==> config.mk <==
export PLATFORM = ihp-sg13g2
export DESIGN_NAME = led_pattern_player
export DESIGN_NICKNAME = d
export VERILOG_FILES = /design/src/rtl/led_pattern_player.sv
export SDC_FILE = /design/constraint.sdc
export NUM_CORES = 1
export LEC_CHECK = 0
export CAP_MARGIN = 20
export CELL_PAD_IN_SITES_DETAIL_PLACEMENT = 1
export CELL_PAD_IN_SITES_GLOBAL_PLACEMENT = 1
export CORE_AREA = 25 25 112 179
export CTS_CLUSTER_SIZE = 7
export DETAILED_ROUTE_END_ITERATION = 16
export DIE_AREA = 0 0 137 204
export DONT_BUFFER_PORTS = 1
export MAX_ROUTING_LAYER = Metal4
export PLACE_DENSITY = 0.84
export SLEW_MARGIN = 20
export SYNTH_ARGS = -nofsm -noshare
export SYNTH_HDL_FRONTEND = slang
export SYNTH_SLANG_ARGS = --single-unit
==> constraint.sdc <==
create_clock -name clk -period 1.8 [get_ports clk]
set_input_delay 0.36 -clock clk [delete_from_list [all_inputs] [get_ports clk]]
set_output_delay 0.36 -clock clk [all_outputs]
set_load 0.01 [all_outputs]
==> src/rtl/led_pattern_player.sv <==
// Plays LED patterns fetched from the second port of the on-chip RAM.
// Each word carries a 24-bit hold count and an LED field; a hold of 0 marks the end of the table.
module led_pattern_player #(
  parameter int ADDR_W       = 13,
  parameter int LED_W        = 8,
  parameter int READ_LATENCY = 1
) (
  input  logic              clk,
  input  logic              reset_n,
  input  logic              start,
  input  logic              stop,
  input  logic              loop_en,
  input  logic [ADDR_W-1:0] cfg_base,
  output logic [ADDR_W-1:0] mem_address,
  output logic              mem_chipselect,
  output logic              mem_write,
  output logic [3:0]        mem_byteenable,
  input  logic [31:0]       mem_readdata,
  output logic [LED_W-1:0]  led_out,
  output logic              busy,
  output logic              done,
  output logic [ADDR_W-1:0] cur_addr
);

  localparam int WCW = (READ_LATENCY > 1) ? $clog2(READ_LATENCY) : 1;
  localparam logic [WCW-1:0] WAIT_LAST = WCW'(READ_LATENCY - 1);

  typedef enum logic [1:0] {S_IDLE, S_ISSUE, S_WAIT, S_HOLD} state_e;

  state_e            state_q, state_d;
  logic [ADDR_W-1:0] addr_q, addr_d;
  logic [ADDR_W-1:0] cur_q, cur_d;
  logic [LED_W-1:0]  led_q, led_d;
  logic [23:0]       hold_q, hold_d;
  logic [WCW-1:0]    wcnt_q, wcnt_d;
  logic              done_q, done_d;
  logic [23:0]       rd_hold;
  logic              unused_rd;

  assign rd_hold   = mem_readdata[31:8];
  assign unused_rd = ^mem_readdata;

  always_ff @(posedge clk or negedge reset_n) begin
    if (!reset_n) begin
      state_q <= S_IDLE;
      addr_q  <= '0;
      cur_q   <= '0;
      led_q   <= '0;
      hold_q  <= '0;
      wcnt_q  <= '0;
      done_q  <= 1'b0;
    end else begin
      state_q <= state_d;
      addr_q  <= addr_d;
      cur_q   <= cur_d;
      led_q   <= led_d;
      hold_q  <= hold_d;
      wcnt_q  <= wcnt_d;
      done_q  <= done_d;
    end
  end

  always_comb begin
    state_d = state_q;
    addr_d  = addr_q;
    cur_d   = cur_q;
    led_d   = led_q;
    hold_d  = hold_q;
    wcnt_d  = wcnt_q;
    done_d  = 1'b0;
    case (state_q)
      S_IDLE: begin
        if (start && !stop) begin
          addr_d  = cfg_base;
          state_d = S_ISSUE;
        end
      end
      S_ISSUE: begin
        if (stop) state_d = S_IDLE;
        else begin
          wcnt_d  = '0;
          state_d = S_WAIT;
        end
      end
      S_WAIT: begin
        // readdata is only trusted on the final wait cycle; stop discards the read
        if (stop) state_d = S_IDLE;
        else if (wcnt_q != WAIT_LAST) wcnt_d = wcnt_q + WCW'(1);
        else if (rd_hold != 24'd0) begin
          led_d   = mem_readdata[LED_W-1:0];
          cur_d   = addr_q;
          hold_d  = rd_hold;
          state_d = S_HOLD;
        end else if (loop_en) begin
          addr_d  = cfg_base;
          state_d = S_ISSUE;
        end else begin
          done_d  = 1'b1;
          state_d = S_IDLE;
        end
      end
      S_HOLD: begin
        if (stop) state_d = S_IDLE;
        else if (hold_q == 24'd1) begin
          addr_d  = addr_q + ADDR_W'(1);
          state_d = S_ISSUE;
        end else hold_d = hold_q - 24'd1;
      end
      default: state_d = S_IDLE;
    endcase
  end

  assign mem_address    = addr_q;
  assign mem_chipselect = (state_q == S_ISSUE);
  assign mem_write      = 1'b0;
  assign mem_byteenable = '1;
  assign led_out        = led_q;
  assign busy           = (state_q != S_IDLE);
  assign done           = done_q;
  assign cur_addr       = cur_q;

endmodule

==> results of run 1 <==
[cell families after synthesis]
kind of cell / Yosys count
muxes: 22
AOI/OAI and AO/OA: 118
other: 2
DFF: 61
and+or+nand+nor: 139
buffers and inverters: 46
[per-stage QoR]
step                instances  setup slack, ns  hold WS (ns)
finish                    419            0.180         0.120
global route              419           0.0722        0.0809
CTS                       417            0.168         0.114
detailed placement        397          0.00893         0.294
global placement          397            0.158         0.280
floorplan                 391            0.412         0.270
[sequential cells by signal (all words and copies together) (netlist names)]
name / count
hold_q: 24
cur_addr: 13
mem_address: 13
led_out: 8
state_q: 2
done: 1
[worst max-delay path: cells and delay by family (launching register included)]
kind	cells	cell delay [ns]
AND/OR/NAND/NOR	5	0.95
flip-flops	1	0.22
buffers and inverters	1	0.17
multiplexers	1	0.17
[power groups by stage]
stage	Clock (mW)	Sequential, mW	Combinational, mW
floorplan	0	2.73	0.436
global placement	0	2.85	0.516
detailed placement	0	2.87	0.557
CTS	1.85	2.87	0.576
global route	1.91	2.91	0.645
finish	1.83	2.85	0.575
[repair_timing]
item	4_1_cts	5_1_grt
hold endpoints to repair	0	0
setup endpoints to repair	0	1
setup buffers	0	2
[worst max-delay path by stage]
stage	from	endpoint
6_report	hold_q[4]	led_out[1]
5_1_grt	hold_q[0]	hold_q[12]
4_1_cts	hold_q[4]	led_out[1]
3_5_place_dp	mem_readdata[10]	cur_addr[12]
3_3_place_gp	mem_readdata[10]	cur_addr[5]
2_1_floorplan	mem_readdata[10]	mem_address[11]
[cell type report]
| cell class | count | area share, % |
|---|---|---|
| Multi-Input combinational cell | 279 | 40.9 |
| Inverter | 18 | 1.39 |
| Tie cell | 5 | 0.516 |
| Clock inverter | 3 | 0.232 |
| Clock buffer | 17 | 10.7 |
| Timing Repair Buffer | 36 | 3.84 |
| Sequential cell | 61 | 42.5 |
[routing by layer]
layer	global-route usage, %	vias to the layer above	routed length [um]
Metal1	-	1507	-
Metal2	23.2	1481	9330
Metal3	10.3	74	6240
Metal4	0	0	505
Metal5	-	-	0
[cells in the final DEF, fill, tap and decap left out, drive strengths merged]
cell / n
inv: 21
nand4: 11
mux2: 22
nor4: 14
nand2b: 3
tielo: 1
nor2b: 2
nor3: 11
or4: 3
o21ai: 54
and4: 3
buf: 53
nand2: 23
or2: 5
a21o: 8
dfrbpq: 61
a21oi: 41
tiehi: 4
a22oi: 15
nand3: 23
and3: 2
and2: 13
nor2: 22
nand3b: 2
or3: 2
==> impl_metrics.py, run 1 <==
metrics = {
    "routing": {
        "num_vias": 3062,
        "wl_um": 16100,
        "routedWlPerCell_um": 38.4,
        "first_pass_iters": 4,
        "drt_iter0_drc": 209,
        "drc": 0,
        "via_per_inst": 7.31,
        "antenna_left": 0,
    },
    "worst_hold_path": {
        "hp-start": "stop",
        "hold_end": "state_q[0]",
        "whs_path_depth": 1,
        "min_path_type": "primary input to flop",
    },
    "place": {
        "dpl.hpwl_um": 12400,
        "place.gp.congestion": 0.644,
        "placed_area_sq_um": 6250,
        "io_buffers": 0,
    },
    "pwr": {
        "p_leak_nw": 381,
        "p_sw_share_pct": 22.9,
        "powerDensity_nw_per_um2": 748,
        "p_int_mw": 4.06,
        "power.share.clock_pct": 34.9,
        "p_sw_mw": 1.21,
        "power_frac_comb_pct": 10.9,
        "vdd_ir_drop_max_uv": 5010,
        "p_total_mw": 5.26,
        "p_seq_share_pct": 54.2,
    },
    "synth": {
        "synth_top_area_cell": "dfrbpq_1",
        "synth_area_leaders": "dfrbpq_1 48%, o21ai_1 7.9%, mux2_1 6.4%",
        "yosysSeqAreaShare_pct": 47.9,
        "syn_area_sq_um": 6240,
        "yosys_register_bits": 61,
        "yosysWarningCount": 1,
        "ys.flop_type": "dfrbpq_1",
        "synth_area_per_cell_sq_um": 16.1,
        "postSynthCellCount": 388,
        "synth_compound_area_share_pct": 18.1,
        "synth.most_common_cell": "dfrbpq_1",
        "synth_cell_types": 29,
        "synthXorXnorAreaFrac_pct": 0,
        "yosys-mux-area-fraction_pct": 6.40,
        "yosys.area_share.simple_pct": 21.6,
        "ys_top_cells_by_count": "61 x dfrbpq_1, 54 x o21ai_1, 41 x a21oi_1",
        "synth_top_cell_area_share_pct": 47.9,
        "synth_comb_area_leader": "simple AND/OR/NAND/NOR gates",
    },
    "critical_path": {
        "cp.required_ns": 1.97,
        "cp_cell_sequence": "nor4_2 -> and4_1 -> nand4_1 -> nand3_1 -> nor2_2 -> buf_2 -> mux2_1",
        "max_stage_delay_ns": 0.26,
        "critPathLaunchType": "flop",
        "cp_slowest_cell": "and4_1",
        "crit_type": "flop to flop",
        "r2r_slack_ns": 0.18,
        "cp_max_fo": 8,
        "rr_worst_depth": 7,
        "r2r_end": "led_out[1]",
        "r2r-start": "hold_q[4]",
        "crit_arrival_ns": 1.79,
        "cp-end-kind": "flop",
    },
    "sta": {
        "layout_min_cycle_time_ns": 1.62,
        "max_freq_mhz": 617,
        "maxSlewViolCount": 0,
        "drv_fanout": 1,
        "fin_skew_ns": 0.0101,
        "worstMarginPinSlew_ns": 0.333,
        "period_share_pct": 90.0,
        "hold_viol": 0,
        "slew_headroom_pct": 86.7,
        "setup-violations-final": 0,
        "grt_setup_unrepaired": "no",
        "finalSetupTns_ns": 0,
    },
    "clock_network": {
        "cts_hold_buffers": 0,
        "cts_tree": "done",
        "cts.htree.levels": 4,
        "cts_resized": 0,
        "clock_path_buffers": 2,
        "cts-root-buf": "buf_8",
        "clock_latency_ns": 0.30,
        "clkTransAtPathRegs_ns": 0.03,
        "cts_sinks": 61,
        "numCtsBuffers": 17,
    },
    "die": {
        "ios": 92,
        "die_x_um": 137,
        "die_area_sq_um": 27900,
        "rows": 40,
        "nWellTaps": 0,
        "die_h_um": 204,
        "fp.coreArea_sq_um": 13100,
        "start_util_pct": 47.7,
    },
    "global_routing": {
        "grt_max_degree": 62,
        "grt.overflow.total": 0,
        "grt_pass1_wl_um": 24400,
        "track_usage_pct": 11.1,
        "grt_pass1_vias": 3082,
        "antenna_found_initial": 0,
    },
    "final_layout": {
        "final_cell_area_sq_um": 7030,
        "drive_gt1_share_pct": 6.92,
        "nFillCells": 850,
        "seqCellArea_sq_um": 2990,
        "diodes": 0,
        "nets": 468,
        "multi_input_area_sq_um": 2870,
        "final_core_utilization_pct": 53.8,
        "syn_to_final_growth_pct": 12.8,
    },
    "run": {
        "max_cap_viol_count": 0,
    },
    "run_status": {
        "violations": "fanout limit",
        "status": "finished with violations",
    },
}
No activity file was read; power rests on OpenSTA's default activity.
==> inputs of run 2 (changes only) <==
- BUFFER_PORTS_ARGS: default -> -buffer_cell sg13g2_buf_2
- CORE_AREA: 25 25 112 179 -> 25 25 118 189
- DIE_AREA: 0 0 137 204 -> 0 0 143 214
- DONT_BUFFER_PORTS: 1 -> default
- PLACE_DENSITY: 0.84 -> 0.85
- SLEW_MARGIN: 20 -> 25
==> impl_metrics.py, run 2 (synthesized netlist as in run 1, its figures left out) <==
metrics = {
    "run_status": {
        "status": "finished with violations",
        "violations": "fanout limit",
    },
    "die": {
        "die_x_um": 143,
        "fp.coreArea_sq_um": 15000,
        "ios": 92,
        "die_area_sq_um": 30600,
        "die_h_um": 214,
        "nWellTaps": 0,
        "rows": 43,
        "start_util_pct": 41.6,
    },
    "routing": {
        "drt_iter0_drc": 164,
        "wl_um": 17200,
        "first_pass_iters": 6,
        "via_per_inst": 6.65,
        "drt-metal2-wl_um": 9900,
        "routed-wl-metal3_um": 6550,
        "num_vias": 3432,
        "drc": 0,
        "routedWlPerCell_um": 33.3,
        "antenna_left": 0,
        "wl_metal4_um": 729,
    },
    "sta": {
        "grt_setup_unrepaired": "no",
        "fin_skew_ns": 0.00535,
        "maxSlewViolCount": 0,
        "setup-violations-final": 0,
        "hold_viol": 0,
        "finalSetupTns_ns": 0,
        "worstMarginPinSlew_ns": 0.347,
        "holdWs_ns": 0.239,
        "period_share_pct": 92.4,
        "max_freq_mhz": 601,
        "slew_headroom_pct": 86.2,
        "setup_slack_ns": 0.136,
        "layout_min_cycle_time_ns": 1.66,
        "drv_fanout": 1,
    },
    "pwr": {
        "p_leak_nw": 441,
        "vdd_ir_drop_max_uv": 4580,
        "powerDensity_nw_per_um2": 693,
        "p_total_mw": 5.49,
    },
    "global_routing": {
        "grt.overflow.total": 0,
        "grt_max_degree": 17,
        "antenna_found_initial": 0,
        "grt_pass1_wl_um": 25500,
        "grt_pass1_vias": 3477,
        "track_usage_pct": 10.9,
    },
    "clock_network": {
        "cts_resized": 0,
        "cts_hold_buffers": 0,
        "clock_latency_ns": 0.29,
        "cts_tree": "done",
        "cts-root-buf": "buf_8",
        "numCtsBuffers": 17,
        "clock_path_buffers": 2,
        "cts_sinks": 61,
        "clkTransAtPathRegs_ns": 0.03,
        "cts.htree.levels": 4,
        "cts_setup_buffers": 0,
    },
    "final_layout": {
        "layout_common_cells": "90 x buf_2, 61 x dfrbpq_1, 54 x o21ai_1",
        "diodes": 0,
        "drive_gt1_share_pct": 22.7,
        "syn_to_final_growth_pct": 27.0,
        "nets": 565,
        "layout_commonest_cell": "buf_2",
        "final_core_utilization_pct": 52.9,
        "largest-register": "hold_q",
        "largest_register_ff_count": 24,
    },
    "run": {
        "max_cap_viol_count": 0,
    },
    "critical_path": {
        "cp.required_ns": 1.96,
        "crit_start": "hold_q[4]",
        "r2r-start": "hold_q[4]",
        "cp_max_fo": 8,
        "crit_type": "flop to flop",
        "cp-end-kind": "flop",
        "critPathLaunchType": "flop",
        "crit_arrival_ns": 1.82,
    },
    "place": {
        "dpl_worst_slack_ns": 0.0477,
        "io_buffers": 86,
        "dpl.hpwl_um": 14000,
        "place.gp.congestion": 0.668,
    },
    "worst_hold_path": {
        "min_path_type": "primary input to flop",
        "hp-start": "stop",
    },
}
-- run 2: cell types whose count changed in the layout (fill, tap and decap cells not counted), sizes merged --
cell and change:
buf +97
-- run 2: final timing paths --
path                          endpoint  slack [ns]  cells past startpoint
min in group asynchronous    hold_q[5]        0.26                      1
setup / recovery             hold_q[4]        0.14                      8
setup reg to reg             hold_q[4]        0.14                      8
max in group asynchronous  cur_addr[5]        0.99                      3
hold reg to reg              hold_q[8]        0.29                      2
hold / removal              state_q[0]        0.24                      2
-- run 2: power by group --
group / switching (mW) / internal (mW) / total (mW)
combinational: 0.484 / 0.439 / 0.923
clock: 0.494 / 1.33 / 1.83
sequential: 0.284 / 2.46 / 2.74
-- run 2: final cells by class --
| class | count | area [sq um] |
|---|---|---|
| clock buffer | 17 | 749 |
| clock inverter | 3 | 16.3 |
| fill | 1027 | 7060 |
| inverter | 18 | 98.0 |
| multi-input combinational | 279 | 2870 |
| sequential | 61 | 2990 |
| tie | 5 | 36.3 |
| timing repair buffer | 133 | 1160 |
-- run 2: critical path, cell delays in order (launching register included) --
cell and delay [ns]:
dfrbpq_1 0.21, nor4_2 0.25, and4_1 0.27, nand4_1 0.20, nand3_1 0.12, buf_2 0.14, buf_1 0.18, o21ai_1 0.10
o21ai_1 0.05
-- run 2: layer usage --
metal / global-route usage [%] / share of wire (%)
Metal3: 10.3 / 38
Metal4: 0.0914 / 4.2
Metal2: 22.4 / 58
Metal5: - / 0
-- run 2: per-stage QoR --
stage	std cells	instance area, sq um
3_5_place_dp	496	7160
6_report	516	7920
5_1_grt	516	7920
4_1_cts	516	7920
3_3_place_gp	496	7160
2_1_floorplan	391	6260
==> inputs of run 3 (changes only) <==
==> constraint.sdc (replaced) <==
create_clock -name clk -period 1.8 [get_ports clk]
set_input_delay 0.18 -clock clk [delete_from_list [all_inputs] [get_ports clk]]
set_output_delay 0.18 -clock clk [all_outputs]
set_load 0.01 [all_outputs]
==> impl_metrics.py, run 3 (synthesized netlist as in run 1, its figures left out) <==
metrics = {
    "run_status": {
        "status": "finished with violations",
        "violations": "fanout limit",
    },
    "clock_network": {
        "clock_latency_ns": 0.30,
        "cts_setup_buffers": 0,
        "cts-root-buf": "buf_8",
        "cts_tree": "done",
        "numCtsBuffers": 17,
        "cts_sinks": 61,
        "clkTransAtPathRegs_ns": 0.03,
        "cts_resized": 0,
        "cts_hold_buffers": 0,
        "clock_path_buffers": 2,
        "cts.htree.levels": 4,
    },
    "global_routing": {
        "grt_pass1_wl_um": 25500,
        "grt.overflow.total": 0,
        "grt_pass1_vias": 3508,
        "track_usage_pct": 10.8,
        "antenna_found_initial": 0,
        "grt_max_degree": 17,
    },
    "pwr": {
        "p_int_mw": 4.23,
        "p_sw_share_pct": 23.0,
        "p_total_mw": 5.49,
        "p_seq_share_pct": 50.1,
        "power_frac_comb_pct": 16.5,
        "p_leak_nw": 445,
        "p_sw_mw": 1.26,
        "power.share.clock_pct": 33.4,
        "powerDensity_nw_per_um2": 697,
        "vdd_ir_drop_max_uv": 5730,
    },
    "final_layout": {
        "drive_gt1_share_pct": 22.0,
        "syn_to_final_growth_pct": 26.4,
        "nets": 563,
        "seqCellArea_sq_um": 2990,
        "nFillCells": 1034,
        "layout_commonest_cell": "buf_2",
        "diodes": 0,
        "multi_input_area_sq_um": 2870,
        "final_cell_area_sq_um": 7880,
        "largest-register": "hold_q",
        "largest_register_ff_count": 24,
        "final_core_utilization_pct": 52.6,
        "layout_common_cells": "88 x buf_2, 61 x dfrbpq_1, 54 x o21ai_1",
    },
    "sta": {
        "grt_setup_unrepaired": "no",
        "fin_skew_ns": 0.0121,
        "period_share_pct": 91.3,
        "slew_headroom_pct": 86.4,
        "max_freq_mhz": 609,
        "hold_viol": 0,
        "finalSetupTns_ns": 0,
        "maxSlewViolCount": 0,
        "worstMarginPinSlew_ns": 0.342,
        "layout_min_cycle_time_ns": 1.64,
        "setup_slack_ns": 0.157,
        "drv_fanout": 1,
        "setup-violations-final": 0,
    },
    "place": {
        "dpl.hpwl_um": 13700,
        "place.gp.congestion": 0.666,
        "placed_area_sq_um": 7110,
        "io_buffers": 86,
        "dpl_worst_slack_ns": 0.172,
    },
    "die": {
        "die_area_sq_um": 30600,
        "die_h_um": 214,
        "nWellTaps": 0,
        "start_util_pct": 41.6,
        "rows": 43,
        "die_x_um": 143,
        "fp.coreArea_sq_um": 15000,
        "ios": 92,
    },
    "worst_hold_path": {
        "min_path_type": "primary input to flop",
        "hp-start": "stop",
    },
    "critical_path": {
        "critPathLaunchType": "flop",
        "cp_cell_sequence": "nor4_2 -> and4_1 -> nand4_1 -> nand3_1 -> nor2_2 -> buf_2 -> mux2_1",
        "crit_arrival_ns": 1.82,
        "crit_type": "flop to flop",
        "cp.required_ns": 1.98,
        "cp_slowest_cell": "and4_1",
        "cp-end-kind": "flop",
        "cp_max_fo": 8,
        "crit_start": "hold_q[4]",
        "max_stage_delay_ns": 0.27,
        "r2r-start": "hold_q[4]",
    },
    "routing": {
        "wl_um": 16800,
        "first_pass_iters": 4,
        "routedWlPerCell_um": 32.7,
        "drc": 0,
        "antenna_left": 0,
        "drt_iter0_drc": 249,
        "num_vias": 3440,
        "via_per_inst": 6.69,
    },
    "run": {
        "max_cap_viol_count": 0,
    },
}
run 3: cell types whose count changed in the layout (fill, tap and decap cells not counted), sizes merged:
cell and delta:
buf -2
run 3: final cells by class:
type                    instances  area share, %
flip-flops and latches         61           37.9
repair buffers                131           14.2
tie cells                       5          0.461
multi-input cells             279           36.5
clock inverters                 3          0.207
inverters                      18           1.24
clock buffers                  17           9.51
run 3: power by group through the flow:
stage               combinational [mW]  sequential (mW)  clock (mW)
floorplan                        0.436             2.73           0
global placement                 0.885             2.74           0
detailed placement               0.922             2.76           0
CTS                              0.929             2.75        1.86
global route                      1.02             2.80        1.92
finish                           0.907             2.75        1.83
run 3: worst paths after layout:
kind	cells past startpoint	slack, ns	end
max reg2reg	7	0.16	cur_addr[5]
min reg2reg	2	0.30	hold_q[22]
min in group asynchronous	1	0.11	hold_q[11]
max in group asynchronous	3	1.15	mem_address[8]
max	7	0.16	cur_addr[5]
min	2	0.06	state_q[0]
run 3: stage by stage:
step / hold slack, ns / instances
2_1_floorplan: 0.233 / 391
3_3_place_gp: 0.285 / 494
3_5_place_dp: 0.296 / 494
4_1_cts: 0.0512 / 514
5_1_grt: 0.0394 / 514
6_report: 0.0630 / 514
run 3: per-layer routing:
layer	wire length, um	global-route usage [%]
Metal4	975	0
Metal3	6690	10.5
Metal2	9150	22.0
Metal5	0	-
run 3: worst max-delay path: cells and delay by family, from the launching register on:
| family | cells | cell delay (ns) |
|---|---|---|
| flops | 1 | 0.21 |
| buf+inv | 1 | 0.17 |
| mux | 1 | 0.15 |
| simple gates | 5 | 1.00 |
